The PDK used here is IHP SG13G2 with a modified .lib file: the timing, capacitance and power values were changed, while the .lef, .gds and wire RC files are unchanged. All results below are for the modified .lib, and differ from what the original PDK gives.

<file path="config.mk">
export PLATFORM = ihp-sg13g2
export DESIGN_NAME = board_line_scanner_flat
export DESIGN_NICKNAME = d
export VERILOG_FILES = /design/src/rtl/board_line_scanner_if.sv /design/src/rtl/board_line_scanner.sv /design/src/flat_wrapper.sv
export SDC_FILE = /design/constraint.sdc
export NUM_CORES = 1
export LEC_CHECK = 0
export ABC_AREA = 1
export BUFFER_PORTS_ARGS = -buffer_cell sg13g2_buf_1
export CORE_MARGIN = 20
export CORE_UTILIZATION = 42
export CTS_CLUSTER_DIAMETER = 40
export DETAILED_ROUTE_END_ITERATION = 16
export HOLD_SLACK_MARGIN = 0.08
export LIB_FILES = /design/modified/sg13g2_stdcell_typ_1p20V_25C.lib
export PLACE_DENSITY = 0.93
export SLEW_MARGIN = 20
export SYNTH_ARGS = -nofsm -noshare
export SYNTH_HDL_FRONTEND = slang
export SYNTH_SLANG_ARGS = --single-unit
export TNS_END_PERCENT = 1
</file>
<file path="constraint.sdc">
create_clock -name clk -period 2.8 [get_ports clk]
set_input_delay 0.56 -clock clk [delete_from_list [all_inputs] [get_ports clk]]
set_output_delay 0.56 -clock clk [all_outputs]
set_load 0.01 [all_outputs]
</file>
<file path="src/rtl/board_line_scanner_if.sv">
// rtl/board_line_scanner_if.sv - scan request, board RAM read port and scan results bundle
interface board_line_scanner_if #(
    parameter int COLS    = 10,
    parameter int ROWS    = 20,
    parameter int ADDR_W  = 5,
    parameter int COLOR_W = 24,
    parameter int CNT_W   = 5
);
    logic                      start;
    logic                      rd_en;
    logic [ADDR_W-1:0]         rd_row;
    logic [COLS*COLOR_W-1:0]   rd_data;
    logic                      busy;
    logic                      done;
    logic [ROWS-1:0]           full_mask;
    logic [CNT_W-1:0]          full_count;
    logic                      any_full;
    logic [ADDR_W-1:0]         bottom_full;
    logic                      top_occupied;

    modport master (
        output start,
        input  rd_en,
        input  rd_row,
        output rd_data,
        input  busy,
        input  done,
        input  full_mask,
        input  full_count,
        input  any_full,
        input  bottom_full,
        input  top_occupied
    );

    modport slave (
        input  start,
        output rd_en,
        output rd_row,
        input  rd_data,
        output busy,
        output done,
        output full_mask,
        output full_count,
        output any_full,
        output bottom_full,
        output top_occupied
    );
endinterface

</file>
<file path="src/rtl/board_line_scanner.sv">
// rtl/board_line_scanner.sv - sweeps all board rows, reports full rows, their count and top-row occupancy
module board_line_scanner #(
    parameter int                 COLS        = 10,
    parameter int                 ROWS        = 20,
    parameter int                 ADDR_W      = 5,
    parameter int                 COLOR_W     = 24,
    parameter int                 CNT_W       = 5,
    parameter logic [COLOR_W-1:0] EMPTY_COLOR = '0
) (
    input  logic                 clk,
    input  logic                 rst_n,
    board_line_scanner_if.slave  bus
);

    typedef enum logic [1:0] {IDLE, SCAN, DRAIN, DONE} state_t;

    state_t             state, state_n;
    logic               rd_en_q, rd_en_n;
    logic [ADDR_W-1:0]  rd_row_q, rd_row_n;
    logic               busy_q, busy_n;
    logic               done_q, done_n;
    logic [ROWS-1:0]    mask_q, mask_n;
    logic [CNT_W-1:0]   cnt_q, cnt_n;
    logic               any_q, any_n;
    logic [ADDR_W-1:0]  bottom_q, bottom_n;
    logic               top_q, top_n;

    logic               row_full;
    logic               row_occ;
    logic               eval_en;
    logic [ADDR_W-1:0]  eval_row;

    always_comb begin
        row_full = 1'b1;
        row_occ  = 1'b0;
        for (int i = 0; i < COLS; i++) begin
            if (bus.rd_data[i*COLOR_W +: COLOR_W] == EMPTY_COLOR)
                row_full = 1'b0;
            else
                row_occ = 1'b1;
        end
    end

    // RAM data lags the address by one cycle, so SCAN judges the previous row
    // and DRAIN picks up the last row after the address phase has ended.
    assign eval_en  = ((state == SCAN) && (rd_row_q != '0)) || (state == DRAIN);
    assign eval_row = (state == DRAIN) ? ADDR_W'(ROWS - 1) : (rd_row_q - ADDR_W'(1));

    always_comb begin
        state_n  = state;
        rd_en_n  = rd_en_q;
        rd_row_n = rd_row_q;
        busy_n   = busy_q;
        done_n   = done_q;
        mask_n   = mask_q;
        cnt_n    = cnt_q;
        any_n    = any_q;
        bottom_n = bottom_q;
        top_n    = top_q;

        case (state)
            IDLE: begin
                rd_en_n  = 1'b0;
                rd_row_n = '0;
                busy_n   = 1'b0;
                done_n   = 1'b0;
                if (bus.start) begin
                    mask_n   = '0;
                    cnt_n    = '0;
                    any_n    = 1'b0;
                    bottom_n = '0;
                    top_n    = 1'b0;
                    rd_en_n  = 1'b1;
                    busy_n   = 1'b1;
                    state_n  = SCAN;
                end
            end
            SCAN: begin
                if (rd_row_q == ADDR_W'(ROWS - 1)) begin
                    rd_en_n = 1'b0;
                    state_n = DRAIN;
                end else begin
                    rd_row_n = rd_row_q + ADDR_W'(1);
                end
            end
            DRAIN: begin
                rd_row_n = '0;
                busy_n   = 1'b0;
                done_n   = 1'b1;
                state_n  = DONE;
            end
            DONE: begin
                done_n  = 1'b0;
                state_n = IDLE;
            end
            default: begin
                state_n = IDLE;
            end
        endcase

        // Rows arrive in ascending order, so bottom_full ends on the lowest full row.
        if (eval_en && row_full) begin
            for (int k = 0; k < ROWS; k++) begin
                if (eval_row == ADDR_W'(k))
                    mask_n[k] = 1'b1;
            end
            if (cnt_q != {CNT_W{1'b1}})
                cnt_n = cnt_q + CNT_W'(1);
            any_n    = 1'b1;
            bottom_n = eval_row;
        end
        if (eval_en && (eval_row == '0) && row_occ)
            top_n = 1'b1;
    end

    always_ff @(posedge clk) begin
        if (!rst_n) begin
            state    <= IDLE;
            rd_en_q  <= 1'b0;
            rd_row_q <= '0;
            busy_q   <= 1'b0;
            done_q   <= 1'b0;
            mask_q   <= '0;
            cnt_q    <= '0;
            any_q    <= 1'b0;
            bottom_q <= '0;
            top_q    <= 1'b0;
        end else begin
            state    <= state_n;
            rd_en_q  <= rd_en_n;
            rd_row_q <= rd_row_n;
            busy_q   <= busy_n;
            done_q   <= done_n;
            mask_q   <= mask_n;
            cnt_q    <= cnt_n;
            any_q    <= any_n;
            bottom_q <= bottom_n;
            top_q    <= top_n;
        end
    end

    assign bus.rd_en        = rd_en_q;
    assign bus.rd_row       = rd_row_q;
    assign bus.busy         = busy_q;
    assign bus.done         = done_q;
    assign bus.full_mask    = mask_q;
    assign bus.full_count   = cnt_q;
    assign bus.any_full     = any_q;
    assign bus.bottom_full  = bottom_q;
    assign bus.top_occupied = top_q;

endmodule

</file>
<file path="src/flat_wrapper.sv">
// flat-port wrapper written by rule: the top's interface ports become plain ports
module board_line_scanner_flat 
#(
    parameter int                 COLS        = 10,
    parameter int                 ROWS        = 20,
    parameter int                 ADDR_W      = 5,
    parameter int                 COLOR_W     = 24,
    parameter int                 CNT_W       = 5,
    parameter logic [COLOR_W-1:0] EMPTY_COLOR = '0
)
  (clk, rst_n, bus_start, bus_rd_en, bus_rd_row, bus_rd_data, bus_busy, bus_done, bus_full_mask, bus_full_count, bus_any_full, bus_bottom_full, bus_top_occupied);
  board_line_scanner_if #(.COLS(COLS), .ROWS(ROWS), .ADDR_W(ADDR_W), .COLOR_W(COLOR_W), .CNT_W(CNT_W)) bus_i ();
  input  logic clk;
  input  logic rst_n;
  input wire logic [$bits(bus_i.start)-1:0] bus_start;
  output wire logic [$bits(bus_i.rd_en)-1:0] bus_rd_en;
  output wire logic [$bits(bus_i.rd_row)-1:0] bus_rd_row;
  input wire logic [$bits(bus_i.rd_data)-1:0] bus_rd_data;
  output wire logic [$bits(bus_i.busy)-1:0] bus_busy;
  output wire logic [$bits(bus_i.done)-1:0] bus_done;
  output wire logic [$bits(bus_i.full_mask)-1:0] bus_full_mask;
  output wire logic [$bits(bus_i.full_count)-1:0] bus_full_count;
  output wire logic [$bits(bus_i.any_full)-1:0] bus_any_full;
  output wire logic [$bits(bus_i.bottom_full)-1:0] bus_bottom_full;
  output wire logic [$bits(bus_i.top_occupied)-1:0] bus_top_occupied;
  assign bus_i.start = bus_start;
  assign bus_rd_en = bus_i.rd_en;
  assign bus_rd_row = bus_i.rd_row;
  assign bus_i.rd_data = bus_rd_data;
  assign bus_busy = bus_i.busy;
  assign bus_done = bus_i.done;
  assign bus_full_mask = bus_i.full_mask;
  assign bus_full_count = bus_i.full_count;
  assign bus_any_full = bus_i.any_full;
  assign bus_bottom_full = bus_i.bottom_full;
  assign bus_top_occupied = bus_i.top_occupied;
  board_line_scanner #(.COLS(COLS), .ROWS(ROWS), .ADDR_W(ADDR_W), .COLOR_W(COLOR_W), .CNT_W(CNT_W), .EMPTY_COLOR(EMPTY_COLOR)) u_core (.clk(clk), .rst_n(rst_n), .bus(bus_i));
endmodule
</file>
<file path="ihp-sg13g2_excerpts/config.mk">
# Excerpt of ihp-sg13g2/config.mk
# The design's config.mk overrides what is set with ?=.
export DONT_USE_CELLS += \
sg13g2_lgcp_1 \
sg13g2_sighold \
sg13g2_slgcp_1 \
sg13g2_dfrbp_2
export IO_PLACER_V ?= Metal2
export IO_PLACER_H ?= Metal3
export MIN_ROUTING_LAYER    ?= Metal2
export MAX_ROUTING_LAYER    ?= Metal5
</file>
<file path="ihp-sg13g2_excerpts/tech.lef">
# Excerpt of ihp-sg13g2/lef/sg13g2_tech.lef
LAYER Metal1
  TYPE ROUTING ;
  DIRECTION HORIZONTAL ;
  PITCH 0.42 ;
  WIDTH 0.16 ;
END Metal1
LAYER Metal2
  TYPE ROUTING ;
  DIRECTION VERTICAL ;
  PITCH 0.48 ;
  WIDTH 0.20 ;
END Metal2
LAYER Metal3
  TYPE ROUTING ;
  DIRECTION HORIZONTAL ;
  PITCH 0.42 ;
  WIDTH 0.20 ;
END Metal3
LAYER Metal4
  TYPE ROUTING ;
  DIRECTION VERTICAL ;
  PITCH 0.48 ;
  WIDTH 0.20 ;
END Metal4
LAYER Metal5
  TYPE ROUTING ;
  DIRECTION HORIZONTAL ;
  PITCH 0.42 ;
  WIDTH 0.20 ;
END Metal5
# Excerpt of ihp-sg13g2/lef/sg13g2_stdcell.lef
SITE CoreSite
  CLASS CORE ;
  SIZE 0.48 BY 3.78 ;
END CoreSite
</file>
<file path="ihp-sg13g2_excerpts/setRC.tcl">
# Excerpt of ihp-sg13g2/setRC.tcl
# Resistance in kohm and capacitance in pF, per um of wire. Final timing uses extracted values instead.
set_layer_rc -layer Metal2 -resistance 2.53519E-03 -capacitance 1.69121E-04
set_layer_rc -layer Metal3 -resistance 1.54329E-03 -capacitance 1.82832E-04
set_layer_rc -layer Metal4 -resistance 6.31424E-04 -capacitance 1.66454E-04
set_layer_rc -layer Metal5 -resistance 6.84051E-04 -capacitance 8.57431E-05
set_wire_rc -signal -resistance 2.07259E-03 -capacitance 1.73072E-04
set_wire_rc -clock -resistance 2.48603E-03 -capacitance 1.44812E-04
</file>
<file path="ihp-sg13g2_excerpts/modified/cells.lib">
/* modified .lib: these are not the original PDK's values */
/* Excerpt of the modified library that the flow read. It holds, for a selection of cell families,
   the type with the most total area after synthesis (run 1). Some cells of the worst setup path
   after synthesis (run 1) are included. Delay tables are given for some arcs of that path, cut to
   the rows and columns near its slews and loads. Of an arc's conditions, only those that set its
   delay on the path are kept. Further tables are examples, with their first few index points only.
   Other cells, attributes and tables are omitted. */
/* /design/modified/sg13g2_stdcell_typ_1p20V_25C.lib (modified) */
library (sg13g2_stdcell_typ_1p20V_25C) {
  delay_model : table_lookup;
  capacitive_load_unit (1,pf);
  leakage_power_unit : "1pW";
  time_unit : "1ns";
  voltage_unit : "1V";
  nom_voltage : 1.2;
  power_lut_template (POWER_7x7ds1) {
    variable_1 : input_transition_time;
    variable_2 : total_output_net_capacitance;
  }
  lu_table_template (TIMING_DELAY_7x7ds1) {
    variable_1 : input_net_transition;
    variable_2 : total_output_net_capacitance;
  }
  power_lut_template (passive_POWER_7x1ds1) {
    variable_1 : input_transition_time;
  }
  cell (sg13g2_a21oi_1) {
    area : 9.072;
    cell_leakage_power : 123.635;
    pin (Y) {
      direction : "output";
      function : "!((A1*A2)+B1)";
      max_capacitance : 0.3;
    }
    pin (A1) {
      direction : "input";
      capacitance : 0.00388796;
      rise_capacitance : 0.00385184;
      fall_capacitance : 0.00392408;
    }
    pin (A2) {
      direction : "input";
      capacitance : 0.00393384;
      rise_capacitance : 0.00399361;
      fall_capacitance : 0.00387408;
    }
    pin (B1) {
      direction : "input";
      capacitance : 0.00371299;
      rise_capacitance : 0.00380395;
      fall_capacitance : 0.00362205;
    }
  }
  cell (sg13g2_a22oi_1) {
    area : 10.8486;
    pin (Y) {
      direction : "output";
      function : "!((A1*A2)+(B1*B2))";
      max_capacitance : 0.3;
      timing () {
        related_pin : "B2";
        timing_sense : negative_unate;
        timing_type : combinational;
        when : "(A1 * !A2)";
        cell_fall (TIMING_DELAY_7x7ds1) {
          index_1 ("0.0966, 0.174");
          index_2 ("0.001, 0.0234");
          values ( \
            "0.0778054, 0.221545", \
            "0.0964324, 0.268485" \
          );
        }
      }
    }
    pin (A1) {
      direction : "input";
      capacitance : 0.00400366;
      rise_capacitance : 0.00397394;
      fall_capacitance : 0.00403338;
    }
    pin (A2) {
      direction : "input";
      capacitance : 0.00399344;
      rise_capacitance : 0.00405971;
      fall_capacitance : 0.00392719;
    }
    pin (B1) {
      direction : "input";
      capacitance : 0.00391885;
      rise_capacitance : 0.00409581;
      fall_capacitance : 0.0037419;
    }
    pin (B2) {
      direction : "input";
      capacitance : 0.00388985;
      rise_capacitance : 0.00397164;
      fall_capacitance : 0.00380808;
    }
  }
  cell (sg13g2_and2_1) {
    area : 9.072;
    cell_leakage_power : 88.0704;
    pin (X) {
      direction : "output";
      function : "(A*B)";
      max_capacitance : 0.3;
      timing () {
        related_pin : "A";
        timing_sense : positive_unate;
        timing_type : combinational;
        cell_rise (TIMING_DELAY_7x7ds1) {
          index_1 ("0.0186, 0.0966, 0.174");
          index_2 ("0.001, 0.0234");
          values ( \
            "0.0948054, 0.193167", \
            "0.140837, 0.24059", \
            "0.171044, 0.271979" \
          );
        }
      }
    }
    pin (A) {
      direction : "input";
      capacitance : 0.00381384;
      rise_capacitance : 0.00381655;
      fall_capacitance : 0.00381111;
    }
    pin (B) {
      direction : "input";
      capacitance : 0.00380418;
      rise_capacitance : 0.00388425;
      fall_capacitance : 0.00372411;
    }
  }
  cell (sg13g2_buf_2) {
    area : 9.072;
    cell_leakage_power : 108.927;
    pin (X) {
      direction : "output";
      function : "A";
      max_capacitance : 0.6;
    }
    pin (A) {
      direction : "input";
      capacitance : 0.00392889;
      rise_capacitance : 0.0039945;
      fall_capacitance : 0.00386328;
    }
  }
  cell (sg13g2_buf_4) {
    area : 14.5152;
    pin (X) {
      direction : "output";
      function : "A";
      max_capacitance : 1.2;
      timing () {
        related_pin : "A";
        timing_sense : positive_unate;
        timing_type : combinational;
        cell_fall (TIMING_DELAY_7x7ds1) {
          index_1 ("0.0966, 0.174");
          index_2 ("0.001, 0.0936");
          values ( \
            "0.185712, 0.307002", \
            "0.231617, 0.356787" \
          );
        }
      }
    }
    pin (A) {
      direction : "input";
      capacitance : 0.00555323;
      rise_capacitance : 0.0057888;
      fall_capacitance : 0.00531767;
    }
  }
  cell (sg13g2_dfrbpq_1) {
    area : 48.9888;
    cell_leakage_power : 459.464;
    pin (Q) {
      direction : "output";
      function : "IQ";
      max_capacitance : 0.3;
      timing () {
        related_pin : "CLK";
        timing_sense : non_unate;
        timing_type : rising_edge;
        cell_fall (TIMING_DELAY_7x7ds1) {
          index_1 ("0.0186, 0.0966");
          index_2 ("0.039, 0.0648");
          values ( \
            "0.399719, 0.493409", \
            "0.461829, 0.55547" \
          );
        }
      }
    }
    pin (CLK) {
      direction : "input";
      capacitance : 0.00285277;
      rise_capacitance : 0.00305843;
      fall_capacitance : 0.00261283;
      internal_power () {
        rise_power (passive_POWER_7x1ds1) {
          index_1 ("0.0186, 0.0966, 0.174");
          values ( \
            "0.0171225, 0.0165238, 0.0165647" \
          );
        }
      }
    }
    pin (D) {
      direction : "input";
      capacitance : 0.00146221;
      rise_capacitance : 0.00145182;
      fall_capacitance : 0.00147261;
    }
    pin (RESET_B) {
      direction : "input";
      capacitance : 0.00523926;
      rise_capacitance : 0.00524949;
      fall_capacitance : 0.00523073;
    }
    ff (IQ,IQN) {
      clear : "RESET_B'";
      clocked_on : "CLK";
      next_state : "D";
    }
  }
  cell (sg13g2_inv_1) {
    area : 5.4432;
    cell_leakage_power : 35.9118;
    pin (Y) {
      direction : "output";
      function : "!(A)";
      max_capacitance : 0.3;
    }
    pin (A) {
      direction : "input";
      capacitance : 0.00430117;
      rise_capacitance : 0.0043788;
      fall_capacitance : 0.00422357;
    }
  }
  cell (sg13g2_inv_4) {
    area : 10.8864;
    pin (Y) {
      direction : "output";
      function : "!(A)";
      max_capacitance : 1.2;
      timing () {
        related_pin : "A";
        timing_sense : negative_unate;
        timing_type : combinational;
        cell_fall (TIMING_DELAY_7x7ds1) {
          index_1 ("0.0966, 0.174, 0.3294");
          index_2 ("0.001, 0.0936");
          values ( \
            "0.0614022, 0.22594", \
            "0.0766731, 0.291124", \
            "0.0957212, 0.388714" \
          );
        }
      }
    }
    pin (A) {
      direction : "input";
      capacitance : 0.0168317;
      rise_capacitance : 0.0171335;
      fall_capacitance : 0.0165297;
    }
  }
  cell (sg13g2_nand2_1) {
    area : 7.2576;
    cell_leakage_power : 46.31;
    pin (Y) {
      direction : "output";
      function : "!(A*B)";
      max_capacitance : 0.3;
      internal_power () {
        related_pin : "B";
        rise_power (POWER_7x7ds1) {
          index_1 ("0.0186, 0.0966, 0.174");
          index_2 ("0.001, 0.0234");
          values ( \
            "0.00186061, 0.00200133", \
            "0.0017151, 0.00187149", \
            "0.00182606, 0.00181267" \
          );
        }
      }
    }
    pin (A) {
      direction : "input";
      capacitance : 0.00386715;
      rise_capacitance : 0.00392304;
      fall_capacitance : 0.00381125;
    }
    pin (B) {
      direction : "input";
      capacitance : 0.00399068;
      rise_capacitance : 0.00414868;
      fall_capacitance : 0.00383267;
    }
  }
  cell (sg13g2_nand2_2) {
    area : 10.8864;
    pin (Y) {
      direction : "output";
      function : "!(A*B)";
      max_capacitance : 0.6;
      timing () {
        related_pin : "A";
        timing_sense : negative_unate;
        timing_type : combinational;
        cell_fall (TIMING_DELAY_7x7ds1) {
          index_1 ("0.0186, 0.0966, 0.174");
          index_2 ("0.001, 0.0468");
          values ( \
            "0.0452472, 0.209434", \
            "0.0793226, 0.276913", \
            "0.0985488, 0.335524" \
          );
        }
      }
    }
    pin (A) {
      direction : "input";
      capacitance : 0.00749277;
      rise_capacitance : 0.00761685;
      fall_capacitance : 0.0073687;
    }
    pin (B) {
      direction : "input";
      capacitance : 0.00765559;
      rise_capacitance : 0.0079761;
      fall_capacitance : 0.00733509;
    }
  }
  cell (sg13g2_nor2_1) {
    area : 7.2576;
    cell_leakage_power : 42.291;
    pin (Y) {
      direction : "output";
      function : "!(A+B)";
      max_capacitance : 0.3;
      timing () {
        related_pin : "B";
        timing_sense : negative_unate;
        timing_type : combinational;
        cell_rise (TIMING_DELAY_7x7ds1) {
          index_1 ("0.0966, 0.174");
          index_2 ("0.001, 0.0234, 0.039");
          values ( \
            "0.0682324, 0.23773, 0.343256", \
            "0.0826888, 0.276645, 0.383677" \
          );
        }
      }
      internal_power () {
        related_pin : "B";
        rise_power (POWER_7x7ds1) {
          index_1 ("0.0186, 0.0966, 0.174");
          index_2 ("0.001, 0.0234");
          values ( \
            "0.00324202, 0.0038484", \
            "0.00312094, 0.00348078", \
            "0.00334459, 0.00344867" \
          );
        }
      }
    }
    pin (A) {
      direction : "input";
      capacitance : 0.00443939;
      rise_capacitance : 0.00439778;
      fall_capacitance : 0.004481;
    }
    pin (B) {
      direction : "input";
      capacitance : 0.00426183;
      rise_capacitance : 0.00436944;
      fall_capacitance : 0.0041542;
    }
  }
  cell (sg13g2_o21ai_1) {
    area : 9.072;
    cell_leakage_power : 111.443;
    pin (Y) {
      direction : "output";
      function : "!((A1+A2)*B1)";
      max_capacitance : 0.3;
      timing () {
        related_pin : "A1";
        timing_sense : negative_unate;
        timing_type : combinational;
        cell_rise (TIMING_DELAY_7x7ds1) {
          index_1 ("0.0186, 0.0966");
          index_2 ("0.001, 0.0234, 0.039");
          values ( \
            "0.112294, 0.375693, 0.556053", \
            "0.160185, 0.430134, 0.610969" \
          );
        }
      }
    }
    pin (A1) {
      direction : "input";
      capacitance : 0.00448416;
      rise_capacitance : 0.00460736;
      fall_capacitance : 0.00436096;
    }
    pin (A2) {
      direction : "input";
      capacitance : 0.004443;
      rise_capacitance : 0.00469163;
      fall_capacitance : 0.00419437;
    }
    pin (B1) {
      direction : "input";
      capacitance : 0.00426881;
      rise_capacitance : 0.00438849;
      fall_capacitance : 0.00414912;
    }
  }
  cell (sg13g2_tiehi) {
    area : 7.2576;
    cell_leakage_power : 55.1628;
    pin (L_HI) {
      direction : "output";
      function : "1";
    }
  }
  cell (sg13g2_xnor2_1) {
    area : 14.5152;
    cell_leakage_power : 214.244;
    pin (Y) {
      direction : "output";
      function : "!(A^B)";
      max_capacitance : 0.3;
      timing () {
        related_pin : "B";
        timing_sense : positive_unate;
        timing_type : combinational;
        when : "A";
        cell_fall (TIMING_DELAY_7x7ds1) {
          index_1 ("0.0966, 0.174, 0.3294");
          index_2 ("0.001, 0.0234, 0.039");
          values ( \
            "0.190243, 0.361646, 0.478477", \
            "0.228289, 0.401809, 0.5186", \
            "0.282836, 0.461186, 0.577678" \
          );
        }
      }
    }
    pin (A) {
      direction : "input";
      capacitance : 0.00668993;
      rise_capacitance : 0.00672943;
      fall_capacitance : 0.00665043;
    }
    pin (B) {
      direction : "input";
      capacitance : 0.00605509;
      rise_capacitance : 0.00608044;
      fall_capacitance : 0.00602974;
    }
  }
}
</file>
(results with the modified .lib)
# == Use of the excerpt's cells after synthesis (run 1) ==
# synth_cell_usage
cell,n,area_um2
dfrbpq_1,42,2057.5
nor2_1,198,1437.0
nand2_1,77,558.8
a21oi_1,22,199.6
inv_1,27,147.0
a22oi_1,13,141.0
xnor2_1,3,43.5
and2_1,4,36.3
buf_2,4,36.3
o21ai_1,4,36.3
buf_4,2,29.0
inv_4,1,10.9
nand2_2,1,10.9
tiehi,1,7.3
types not in the excerpt (13),80,785.6
all cells,479,5537.1

# == Slew, load and delay along the worst setup path after synthesis (run 1) ==
# OpenSTA, ideal clock, no wires.
# synth_launch
path_type,register -> register
launch_clock_arrival_ns,0.0000
# synth_path_arcs
cell,arc,edge_in_out,input_slew_ns,output_load_pF,arc_delay_ns
dfrbpq_1,CLK->Q,rise->fall,0.0000,0.0428,0.3988
nor2_2,A->Y,fall->rise,0.2239,0.0303,0.2287
inv_4,A->Y,rise->fall,0.1877,0.0165,0.1154
nor2_2,B->Y,fall->rise,0.0852,0.0181,0.1279
nand2_2,A->Y,rise->fall,0.1266,0.0102,0.1294
xnor2_1,B->Y,fall->fall,0.0981,0.0053,0.2240
buf_4,A->X,fall->fall,0.1285,0.0430,0.2604
nor2_2,B->Y,fall->rise,0.0930,0.0083,0.0902
nand3_1,C->Y,rise->fall,0.0755,0.0243,0.3593
nor2_2,B->Y,fall->rise,0.3579,0.0159,0.1946
a22oi_1,B2->Y,rise->fall,0.1653,0.0042,0.1181
nor2_1,B->Y,fall->rise,0.1026,0.0014,0.0728
# synth_capture
arrival_ns,2.3198
required_time_ns,2.5825
setup_slack_ns,0.2627

(results with the modified .lib)
==> impl_metrics.prom, run 1 <==
# TYPE chip_impl_metric gauge
chip_impl_info{name="clockRootBuffer",value="buf_4"} 1
chip_impl_info{name="rr_startpoint",value="u_core.bus.rd_row[0]"} 1
chip_impl_metric{name="initial_antenna_violation_count",unit=""} 0
chip_impl_metric{name="syn_avg_cell_area",unit="sq um"} 11.6
chip_impl_metric{name="yosys.cell_types.count",unit=""} 27
chip_impl_metric{name="wire_per_inst",unit="um"} 23.8
chip_impl_info{name="hp-class",value="input port to flip-flop"} 1
chip_impl_metric{name="numClockSinks",unit=""} 42
chip_impl_metric{name="core_area",unit="sq um"} 12500
chip_impl_metric{name="routed-wl-metal4",unit="um"} 530
chip_impl_metric{name="maxSlewHeadroom",unit=""} 0.827
chip_impl_metric{name="well_taps",unit=""} 0
chip_impl_metric{name="hold_buffers",unit=""} 0
chip_impl_metric{name="antenna_cells",unit=""} 0
chip_impl_info{name="synth_ff_type",value="dfrbpq_1"} 1
chip_impl_metric{name="ant_nets",unit=""} 0
chip_impl_metric{name="grt_start_max_net_pins",unit=""} 9
chip_impl_metric{name="initial_core_util",unit=""} 0.442
chip_impl_metric{name="synth_seq_cells",unit=""} 42
chip_impl_info{name="synth_area_leaders",value="dfrbpq_1 37%, nor2_1 26%, nand2_1 10%, nor2b_1 3.9%, a21oi_1 3.6%"} 1
chip_impl_metric{name="worst_ep_arrival_time",unit="ns"} 2.97
chip_impl_metric{name="final_period_minus_worst_setup_slack",unit="ns"} 2.67
chip_impl_metric{name="rr_worst_depth",unit=""} 11
chip_impl_metric{name="pin_count",unit=""} 283
chip_impl_metric{name="cp_data_required_time",unit="ns"} 3.10
chip_impl_metric{name="min_delay_path_depth",unit=""} 3
chip_impl_metric{name="skew",unit="ns"} 0.0130
chip_impl_info{name="outcome",value="finished, final reports clean"} 1
chip_impl_metric{name="post_route_cells_drive_above_1_share",unit=""} 0.0420
chip_impl_info{name="cp-end-kind",value="flip-flop"} 1
chip_impl_metric{name="dieWidth",unit="um"} 155
chip_impl_info{name="crit_start",value="u_core.bus.rd_row[0]"} 1
chip_impl_metric{name="placed_cells",unit=""} 816
chip_impl_metric{name="wire_length_of_the_first_global_routing_pass",unit="um"} 29600
chip_impl_metric{name="vdd_ir_drop_max",unit="uV"} 3220
chip_impl_metric{name="gp_congestion",unit=""} 0.635
chip_impl_metric{name="die_area",unit="sq um"} 24000
chip_impl_metric{name="post_layout_nonfiller_instances",unit=""} 833
chip_impl_metric{name="max_slew.worst_pin.slew",unit="ns"} 0.435
chip_impl_metric{name="port_buffer_cells",unit=""} 282
chip_impl_metric{name="detailed_place.area",unit="sq um"} 8000
chip_impl_info{name="dominant_cell_by_count_in_the_synthesized_netlist",value="nor2_1"} 1
chip_impl_metric{name="worst_setup_hold_path_clk_slew",unit="ns"} 0.10
chip_impl_metric{name="detail_route.vias_per_cell",unit=""} 4.83
chip_impl_metric{name="fanout_violations",unit=""} 0
chip_impl_metric{name="synthDominantCellAreaShare",unit=""} 0.372
chip_impl_metric{name="gr-total-overflow",unit=""} 0
chip_impl_info{name="min-delay-start",value="bus_start"} 1
chip_impl_metric{name="path_max_fanout",unit=""} 4
chip_impl_metric{name="total_track_usage",unit=""} 0.113
chip_impl_metric{name="synth-warning-count",unit=""} 1
chip_impl_metric{name="report.final.setup_viol",unit=""} 0
chip_impl_metric{name="finalPower",unit="W"} 0.00193
chip_impl_metric{name="total_leakage_power",unit="nW"} 250
chip_impl_metric{name="detailroute.via_count",unit=""} 4022
chip_impl_metric{name="maxSlewViolCount",unit=""} 0
chip_impl_metric{name="pwr_density_cell",unit="nW/um^2"} 236
chip_impl_info{name="timing.setup.critical_path_class",value="flip-flop to flip-flop"} 1
chip_impl_metric{name="design_area_final",unit="sq um"} 8200
chip_impl_metric{name="timing.final.crit_share",unit=""} 0.955
chip_impl_metric{name="fmaxAchievable",unit="MHz"} 374
chip_impl_metric{name="initialDrtViolationCount",unit=""} 187
chip_impl_metric{name="timing_hold_violations_final",unit=""} 0
chip_impl_metric{name="die_y",unit="um"} 155
chip_impl_metric{name="first_global_vias",unit=""} 4135
chip_impl_metric{name="post_route_worst_hold_slack",unit="ns"} 0.461
chip_impl_metric{name="first_pass_iters",unit=""} 4
chip_impl_metric{name="metal3_length",unit="um"} 8450
chip_impl_metric{name="worst_skew_pair_later_pin_latency",unit="ns"} 0.52
chip_impl_metric{name="syn-instance-count",unit=""} 479
chip_impl_metric{name="route.final.wire_length",unit="um"} 19800
chip_impl_metric{name="cts_max_level",unit=""} 3
chip_impl_info{name="tritoncts",value="done"} 1
chip_impl_info{name="timing.critical_path.from_type",value="flip-flop"} 1
chip_impl_metric{name="wirelength_metal2",unit="um"} 10800
chip_impl_metric{name="max-cap-violations",unit=""} 0
chip_impl_metric{name="flow.area_growth_from_synthesis",unit="%"} 48.1
chip_impl_info{name="yosys-top-cells-count",value="198 x nor2_1, 77 x nand2_1, 42 x dfrbpq_1, 27 x inv_1, 24 x nor2b_1"} 1
chip_impl_info{name="rsz0062_at_grt",value="yes"} 1
chip_impl_metric{name="cts.path.max_buffers",unit=""} 2
chip_impl_metric{name="share_of_synthesized_area_occupied_by_flip_flops_and_latches",unit=""} 0.372
chip_impl_info{name="cell_accounting_for_the_most_synthesized_area",value="dfrbpq_1"} 1
chip_impl_metric{name="finalNetCount",unit=""} 1072
chip_impl_metric{name="detail_route.drc_violations",unit=""} 0
chip_impl_metric{name="syn_area",unit="sq um"} 5540
chip_impl_metric{name="placed_wire_length_estimate",unit="um"} 18000
chip_impl_metric{name="cts_buffers",unit=""} 9
chip_impl_metric{name="finalSetupTns",unit="ns"} 0
chip_impl_metric{name="placement_rows",unit=""} 29
[per-stage QoR]
| step | utilization | setup WS (ns) |
|---|---|---|
| floorplan | - | 0.263 |
| global placement | 0.639 | 0.0303 |
| detailed placement | 0.639 | -0.0393 |
| CTS | 0.653 | 0.116 |
| global route | 0.655 | -0.0134 |
| finish | 0.655 | 0.125 |
[kinds of logic after synthesis]
kind of cell              after synthesis  share of synthesized area
buffers and inverters                  42                     0.0528
AOI/OAI and AO/OA                      40                     0.0707
xor gates and xnor gates                3                    0.00786
DFF                                    42                      0.372
other                                   1                    0.00131
and+or+nand+nor                       351                      0.496
[power breakdown]
group / switching [W] / total [W] / internal (W)
sequential: 0.00000933 / 0.00128 / 0.00127
clock: 0.000150 / 0.000349 / 0.000199
combinational: 0.000151 / 0.000301 / 0.000149
total: 0.000311 / 0.00193 / 0.00162
[per-layer routing]
layer | part of all wire | up-vias | GRT usage
Metal1 | - | 2205 | -
Metal2 | 0.55 | 1714 | 0.303
Metal3 | 0.43 | 101 | 0.165
Metal4 | 0.027 | 2 | 0
Metal5 | 0.00020 | - | 0
[worst max-delay path, stage by stage, from the launching register on]
cell and delay, ns:
dfrbpq_1 0.39, nor2_2 0.22, inv_4 0.12, nor2_2 0.15, nand2_2 0.16, xnor2_1 0.33, nor2_2 0.15, nand3_1 0.25
buf_1 0.31, nor2_2 0.15, a22oi_1 0.11, nor2_1 0.10
[state kept, by name (all words and copies together), names as in the netlist, 2 cells and up]
register                count
u_core.bus.bottom_full      5
u_core.bus.full_count       5
u_core.bus.full_mask       20
u_core.bus.rd_row           5
u_core.state                2
[final timing paths]
path	slack, ns	endpoint
worst max-delay path	0.13	u_core.bus.full_mask[10]
worst max register to register	0.13	u_core.bus.full_mask[10]
worst min register to register	0.53	u_core.bus.full_mask[1]
worst min-delay path	0.46	u_core.state[0]
[repair_timing]
action	4_1_cts	5_1_grt
setup buffers	0	2
resized for setup	0	5
setup endpoints to repair	0	23
[layout make-up]
class,count,area (sq um)
Multi-Input combinational cell,394,3180
Fill cell,728,4320
Clock buffer,15,174
Timing Repair Buffer,308,2280
Tie cell,42,305
Inverter,32,201
Sequential cell,42,2060
[cell usage in the layout (no fill, tap or decap), types with 9 or more instances in the layout]
cell      netlist  routed
nor4_1         14      14
nor2_1        198     198
dfrbpq_1       42      39
nor2b_1        24      24
tiehi           1      42
buf_4           2      12
inv_1          27      25
nand3_1         9       9
a21oi_1        22      22
a22oi_1        13      13
buf_1           4     309
nand2_1        77      77
(Power assumes the default switching activity.)
==> run 2, diff against run 1 <==
- BUFFER_PORTS_ARGS: -buffer_cell sg13g2_buf_1 -> unset
- CORE_UTILIZATION: 42 -> 50
- DONT_BUFFER_PORTS: unset -> 1
- PLACE_DENSITY: 0.93 -> 0.76
(results with the modified .lib)
==> impl_metrics.prom, run 2 (same netlist as run 1, synthesis figures left out) <==
# TYPE chip_impl_metric gauge
chip_impl_info{name="timing.setup.critical_path_class",value="flip-flop to flip-flop"} 1
chip_impl_metric{name="numClockSinks",unit=""} 42
chip_impl_info{name="layout.cells.most_common",value="nor2_1"} 1
chip_impl_metric{name="die_area",unit="sq um"} 21100
chip_impl_metric{name="report.final.setup_viol",unit=""} 0
chip_impl_metric{name="maxSlewViolCount",unit=""} 0
chip_impl_metric{name="worst_ep_arrival_time",unit="ns"} 2.95
chip_impl_metric{name="largest_register_ff_count",unit=""} 20
chip_impl_metric{name="cts_buffers",unit=""} 9
chip_impl_metric{name="ant_nets",unit=""} 0
chip_impl_info{name="outcome",value="finished, final reports clean"} 1
chip_impl_metric{name="total_track_usage",unit=""} 0.108
chip_impl_metric{name="placement_rows",unit=""} 27
chip_impl_metric{name="setup_ws",unit="ns"} 0.172
chip_impl_metric{name="fmaxAchievable",unit="MHz"} 381
chip_impl_metric{name="fanout_violations",unit=""} 0
chip_impl_metric{name="grt_start_max_net_pins",unit=""} 9
chip_impl_metric{name="maxSlewHeadroom",unit=""} 0.816
chip_impl_metric{name="design_area_final",unit="sq um"} 6180
chip_impl_metric{name="flow.area_growth_from_synthesis",unit="%"} 11.6
chip_impl_metric{name="cts.path.max_buffers",unit=""} 2
chip_impl_metric{name="detailed_place.area",unit="sq um"} 5970
chip_impl_metric{name="cts_max_level",unit=""} 3
chip_impl_info{name="mostFrequentLayoutCells",value="197 x nor2_1, 77 x nand2_1, 42 x tiehi"} 1
chip_impl_metric{name="final_util",unit=""} 0.579
chip_impl_metric{name="worst_skew_pair_later_pin_latency",unit="ns"} 0.52
chip_impl_info{name="hp-class",value="input port to flip-flop"} 1
chip_impl_metric{name="antenna_cells",unit=""} 0
chip_impl_metric{name="worst_setup_hold_path_clk_slew",unit="ns"} 0.09
chip_impl_info{name="cp-end-kind",value="flip-flop"} 1
chip_impl_metric{name="die_y",unit="um"} 145
chip_impl_metric{name="route.final.wire_length",unit="um"} 16900
chip_impl_metric{name="initial_core_util",unit=""} 0.519
chip_impl_info{name="tritoncts",value="done"} 1
chip_impl_metric{name="initial_antenna_violation_count",unit=""} 0
chip_impl_metric{name="path_max_fanout",unit=""} 6
chip_impl_metric{name="cp_data_required_time",unit="ns"} 3.12
chip_impl_metric{name="pin_count",unit=""} 283
chip_impl_metric{name="dieWidth",unit="um"} 145
chip_impl_metric{name="post_route_cells_drive_above_1_share",unit=""} 0.0613
chip_impl_metric{name="port_buffer_cells",unit=""} 0
chip_impl_metric{name="detail_route.vias_per_cell",unit=""} 5.68
chip_impl_metric{name="timing.final.crit_share",unit=""} 0.938
chip_impl_metric{name="placed_wire_length_estimate",unit="um"} 15300
chip_impl_metric{name="detailroute.via_count",unit=""} 3153
chip_impl_metric{name="wire_per_inst",unit="um"} 30.5
chip_impl_metric{name="well_taps",unit=""} 0
chip_impl_metric{name="gr-total-overflow",unit=""} 0
chip_impl_metric{name="max_slew.worst_pin.slew",unit="ns"} 0.462
chip_impl_info{name="timing.critical_path.from_type",value="flip-flop"} 1
chip_impl_metric{name="first_pass_iters",unit=""} 4
chip_impl_metric{name="final_period_minus_worst_setup_slack",unit="ns"} 2.63
chip_impl_metric{name="core_area",unit="sq um"} 10700
chip_impl_metric{name="wire_length_of_the_first_global_routing_pass",unit="um"} 25200
chip_impl_metric{name="initialDrtViolationCount",unit=""} 96
chip_impl_metric{name="gp_congestion",unit=""} 0.694
chip_impl_metric{name="total_leakage_power",unit="nW"} 261
chip_impl_metric{name="max-cap-violations",unit=""} 0
chip_impl_metric{name="vdd_ir_drop_max",unit="uV"} 2920
chip_impl_metric{name="detail_route.drc_violations",unit=""} 0
chip_impl_metric{name="hold_buffers",unit=""} 0
chip_impl_metric{name="pwr_density_cell",unit="nW/um^2"} 295
chip_impl_metric{name="timing_hold_violations_final",unit=""} 0
chip_impl_info{name="clockRootBuffer",value="buf_4"} 1
chip_impl_metric{name="skew",unit="ns"} 0.00901
chip_impl_metric{name="first_global_vias",unit=""} 3305
chip_impl_metric{name="placement.setup.worst_slack",unit="ns"} 0.0265
chip_impl_metric{name="finalNetCount",unit=""} 794
## run 2: path summary, 6_finish.rpt
check / from / end / slack (ns) / cells after the start
setup / recovery: u_core.state[0] / u_core.bus.full_mask[2] / 0.17 / 10
hold reg to reg: u_core.bus.full_mask[1] / u_core.bus.full_mask[1] / 0.60 / 2
setup reg to reg: u_core.state[0] / u_core.bus.full_mask[2] / 0.17 / 10
hold / removal: rst_n / u_core.bus.full_mask[4] / 0.14 / 1
## run 2: area by class of cell
| cell class | count | area, sq um |
|---|---|---|
| Timing Repair Buffer | 30 | 258 |
| Multi-Input combinational cell | 394 | 3180 |
| Fill cell | 628 | 4500 |
| Clock buffer | 15 | 174 |
| Tie cell | 42 | 305 |
| Inverter | 32 | 198 |
| Sequential cell | 42 | 2060 |
## run 2: timing repair
item                                    in CTS  in global routing
gates resized for setup                      0                  5
endpoints found under the setup margin       0                 16
setup buffers                                0                  4
## run 2: metrics by stage
| step | total power, W | setup TNS [ns] | instances | hold slack, ns |
|---|---|---|---|---|
| after floorplan | 0.00146 | 0 | 520 | 0.511 |
| after global placement | 0.00150 | 0 | 536 | 0.565 |
| after detailed placement | 0.00150 | 0 | 536 | 0.565 |
| after CTS | 0.00182 | 0 | 551 | 0.118 |
| after global routing | 0.00187 | -0.0204 | 555 | 0.0900 |
| final | 0.00182 | 0 | 555 | 0.140 |
## run 2: power by group
group,switching (W),total (W),internal (W)
Clock,0.000150,0.000349,0.000199
Combinational,0.000111,0.000184,0.0000727
Sequential,0.0000151,0.00129,0.00127
Total,0.000276,0.00182,0.00155
## run 2: critical path: stages (launching register included)
cell,delay [ns]
dfrbpq_2,0.39
inv_1,0.17
nor2_2,0.23
inv_8,0.13
o21ai_1,0.20
nand3_1,0.39
buf_2,0.37
buf_1,0.23
nor3_1,0.14
a21oi_1,0.09
nor2_1,0.08
## run 2: layer usage
| layer | global-route usage | part of all wire | wire length, um |
|---|---|---|---|
| Metal2 | 0.264 | 0.51 | 8650 |
| Metal3 | 0.180 | 0.47 | 7950 |
| Metal4 | 0 | 0.018 | 305 |
| Metal5 | 0 | 0.00041 | 7 |
==> run 3, diff against run 2 <==
- clock period: 2.8 -> 2.95 ns (I/O delays scaled with it)
(results with the modified .lib)
==> impl_metrics.prom, run 3 (same netlist as run 1, synthesis figures left out) <==
# TYPE chip_impl_metric gauge
chip_impl_metric{name="slowest_delay",unit="ns"} 0.46
chip_impl_info{name="tritoncts",value="done"} 1
chip_impl_info{name="hold_end",value="u_core.bus.full_mask[13]"} 1
chip_impl_info{name="outcome",value="finished, final reports clean"} 1
chip_impl_metric{name="detailed_place.area",unit="sq um"} 5940
chip_impl_metric{name="placed_cells",unit=""} 535
chip_impl_metric{name="finalSetupTns",unit="ns"} 0
chip_impl_metric{name="placement_rows",unit=""} 27
chip_impl_metric{name="worst_ep_arrival_time",unit="ns"} 2.99
chip_impl_info{name="timing.critical_path.slowest_stage_cell",value="nand3_1"} 1
chip_impl_metric{name="largest_register_ff_count",unit=""} 20
chip_impl_info{name="hp-class",value="input port to flip-flop"} 1
chip_impl_metric{name="gp_congestion",unit=""} 0.698
chip_impl_metric{name="max_slew.worst_pin.slew",unit="ns"} 0.441
chip_impl_metric{name="post_route_cells_drive_above_1_share",unit=""} 0.0581
chip_impl_metric{name="maxSlewViolCount",unit=""} 0
chip_impl_info{name="timing.critical_path.from_type",value="flip-flop"} 1
chip_impl_metric{name="finalPower",unit="W"} 0.00173
chip_impl_metric{name="initial_antenna_violation_count",unit=""} 0
chip_impl_metric{name="post_layout_nonfiller_instances",unit=""} 551
chip_impl_metric{name="worst_setup_hold_path_clk_slew",unit="ns"} 0.09
chip_impl_metric{name="ant_nets",unit=""} 0
chip_impl_info{name="crit_top_cell",value="nor2_2"} 1
chip_impl_metric{name="wire_length_of_the_first_global_routing_pass",unit="um"} 25100
chip_impl_metric{name="report.final.setup_viol",unit=""} 0
chip_impl_metric{name="rr_worst_depth",unit=""} 10
chip_impl_metric{name="final_period_minus_worst_setup_slack",unit="ns"} 2.68
chip_impl_metric{name="core_area",unit="sq um"} 10700
chip_impl_metric{name="final_util",unit=""} 0.575
chip_impl_metric{name="detail_route.drc_violations",unit=""} 0
chip_impl_info{name="critical_path_cell_list",value="nor2_2 -> inv_4 -> nor2_2 -> nand2_2 -> xnor2_1 -> nor2_2 -> nand3_1 -> nor2_2 -> a22oi_1 -> nor2_1"} 1
chip_impl_metric{name="gr-total-overflow",unit=""} 0
chip_impl_metric{name="cts_buffers",unit=""} 9
chip_impl_metric{name="timing_hold_violations_final",unit=""} 0
chip_impl_info{name="reg2reg_to",value="u_core.bus.full_mask[7]"} 1
chip_impl_metric{name="total_track_usage",unit=""} 0.109
chip_impl_metric{name="die_y",unit="um"} 145
chip_impl_metric{name="worst_skew_pair_later_pin_latency",unit="ns"} 0.53
chip_impl_metric{name="die_area",unit="sq um"} 21100
chip_impl_metric{name="first_pass_iters",unit=""} 4
chip_impl_metric{name="finalNetCount",unit=""} 790
chip_impl_metric{name="antenna_cells",unit=""} 0
chip_impl_metric{name="detail_route.vias_per_cell",unit=""} 5.61
chip_impl_metric{name="route.final.wire_length",unit="um"} 17100
chip_impl_metric{name="min_delay_path_depth",unit=""} 1
chip_impl_metric{name="cts.path.max_buffers",unit=""} 2
chip_impl_metric{name="initial_core_util",unit=""} 0.519
chip_impl_metric{name="regToRegSetupSlack",unit="ns"} 0.27
chip_impl_info{name="mostFrequentLayoutCells",value="198 x nor2_1, 77 x nand2_1, 42 x tiehi"} 1
chip_impl_metric{name="fanout_violations",unit=""} 0
chip_impl_metric{name="path_max_fanout",unit=""} 4
chip_impl_info{name="timing.setup.critical_path_class",value="flip-flop to flip-flop"} 1
chip_impl_metric{name="design_area_final",unit="sq um"} 6140
chip_impl_metric{name="placed_wire_length_estimate",unit="um"} 15500
chip_impl_info{name="cp-end-kind",value="flip-flop"} 1
chip_impl_metric{name="final-seq-area",unit="sq um"} 2060
chip_impl_metric{name="skew",unit="ns"} 0.0116
chip_impl_metric{name="maxSlewHeadroom",unit=""} 0.824
chip_impl_metric{name="pin_count",unit=""} 283
chip_impl_info{name="rr_startpoint",value="u_core.bus.rd_row[0]"} 1
chip_impl_metric{name="initialDrtViolationCount",unit=""} 117
chip_impl_metric{name="flow.area_growth_from_synthesis",unit="%"} 10.8
chip_impl_metric{name="cp_data_required_time",unit="ns"} 3.26
chip_impl_info{name="clockRootBuffer",value="buf_4"} 1
chip_impl_metric{name="pwr_density_cell",unit="nW/um^2"} 282
chip_impl_metric{name="vdd_ir_drop_max",unit="uV"} 2610
chip_impl_metric{name="fillCellCount",unit=""} 641
chip_impl_metric{name="first_global_vias",unit=""} 3276
chip_impl_metric{name="timing.final.crit_share",unit=""} 0.908
chip_impl_info{name="layout.cells.most_common",value="nor2_1"} 1
chip_impl_metric{name="multi_input_comb_area",unit="sq um"} 3180
chip_impl_metric{name="max-cap-violations",unit=""} 0
chip_impl_metric{name="total_leakage_power",unit="nW"} 264
chip_impl_metric{name="fmaxAchievable",unit="MHz"} 373
chip_impl_metric{name="well_taps",unit=""} 0
chip_impl_metric{name="hold_buffers",unit=""} 0
chip_impl_info{name="rsz0062_at_grt",value="no"} 1
chip_impl_metric{name="port_buffer_cells",unit=""} 0
chip_impl_metric{name="dieWidth",unit="um"} 145
chip_impl_metric{name="detailroute.via_count",unit=""} 3089
chip_impl_metric{name="numClockSinks",unit=""} 42
chip_impl_metric{name="wire_per_inst",unit="um"} 30.9
chip_impl_info{name="min-delay-start",value="rst_n"} 1
chip_impl_metric{name="cts_max_level",unit=""} 3
chip_impl_metric{name="grt_start_max_net_pins",unit=""} 9
-- run 3: layer usage --
metal / track usage / wire length (um) / vias up
Metal4: 0 / 341 / 0
Metal1: - / - / 1650
Metal2: 0.267 / 8710 / 1389
Metal5: 0 / 0 / -
Metal3: 0.179 / 8000 / 50
-- run 3: cell type report --
cell class / count / area share
multi-input cells: 394 / 0.518
clock buffers: 15 / 0.0284
flip-flops and latches: 42 / 0.336
inverters: 32 / 0.0322
tie cells: 42 / 0.0497
repair buffers: 26 / 0.0355
-- run 3: worst max path at each step --
stage	startpoint	endpoint	slack (ns)	depth (start not counted)
final	u_core.bus.rd_row[0]	u_core.bus.full_mask[7]	0.27	10
after global routing	u_core.bus.rd_row[0]	u_core.bus.full_mask[7]	0.03	10
after CTS	u_core.state[1]	u_core.bus.full_mask[5]	0.14	10
after detailed placement	bus_rd_data[124]	u_core.bus.full_mask[5]	0.05	14
after global placement	bus_rd_data[124]	u_core.bus.full_mask[9]	0.16	14
after floorplan	u_core.bus.rd_row[0]	u_core.bus.full_mask[11]	0.41	11
-- run 3: through the flow --
stage               hold WS (ns)  setup WS (ns)
floorplan                  0.511          0.413
global placement           0.564          0.164
detailed placement         0.565         0.0537
CTS                        0.156          0.140
global route               0.117         0.0269
finish                     0.164          0.270
-- run 3: power by group --
part	internal (W)	switching, W
logic	0.0000676	0.000106
registers	0.00121	0.0000131
clock network	0.000189	0.000146
-- run 3: timing repair --
item	4_1_cts	5_1_grt
gates resized for setup	0	3
setup buffers	0	1
setup endpoints to repair	0	9
-- run 3: critical path, delay by kind of cell, from the launching register on --
family                    cells  cell delay, ns
buffers and inverters         1            0.12
and+or+nand+nor               7            1.47
xor gates and xnor gates      1            0.32
DFF                           1            0.37
AOI/OAI and AO/OA             1            0.16
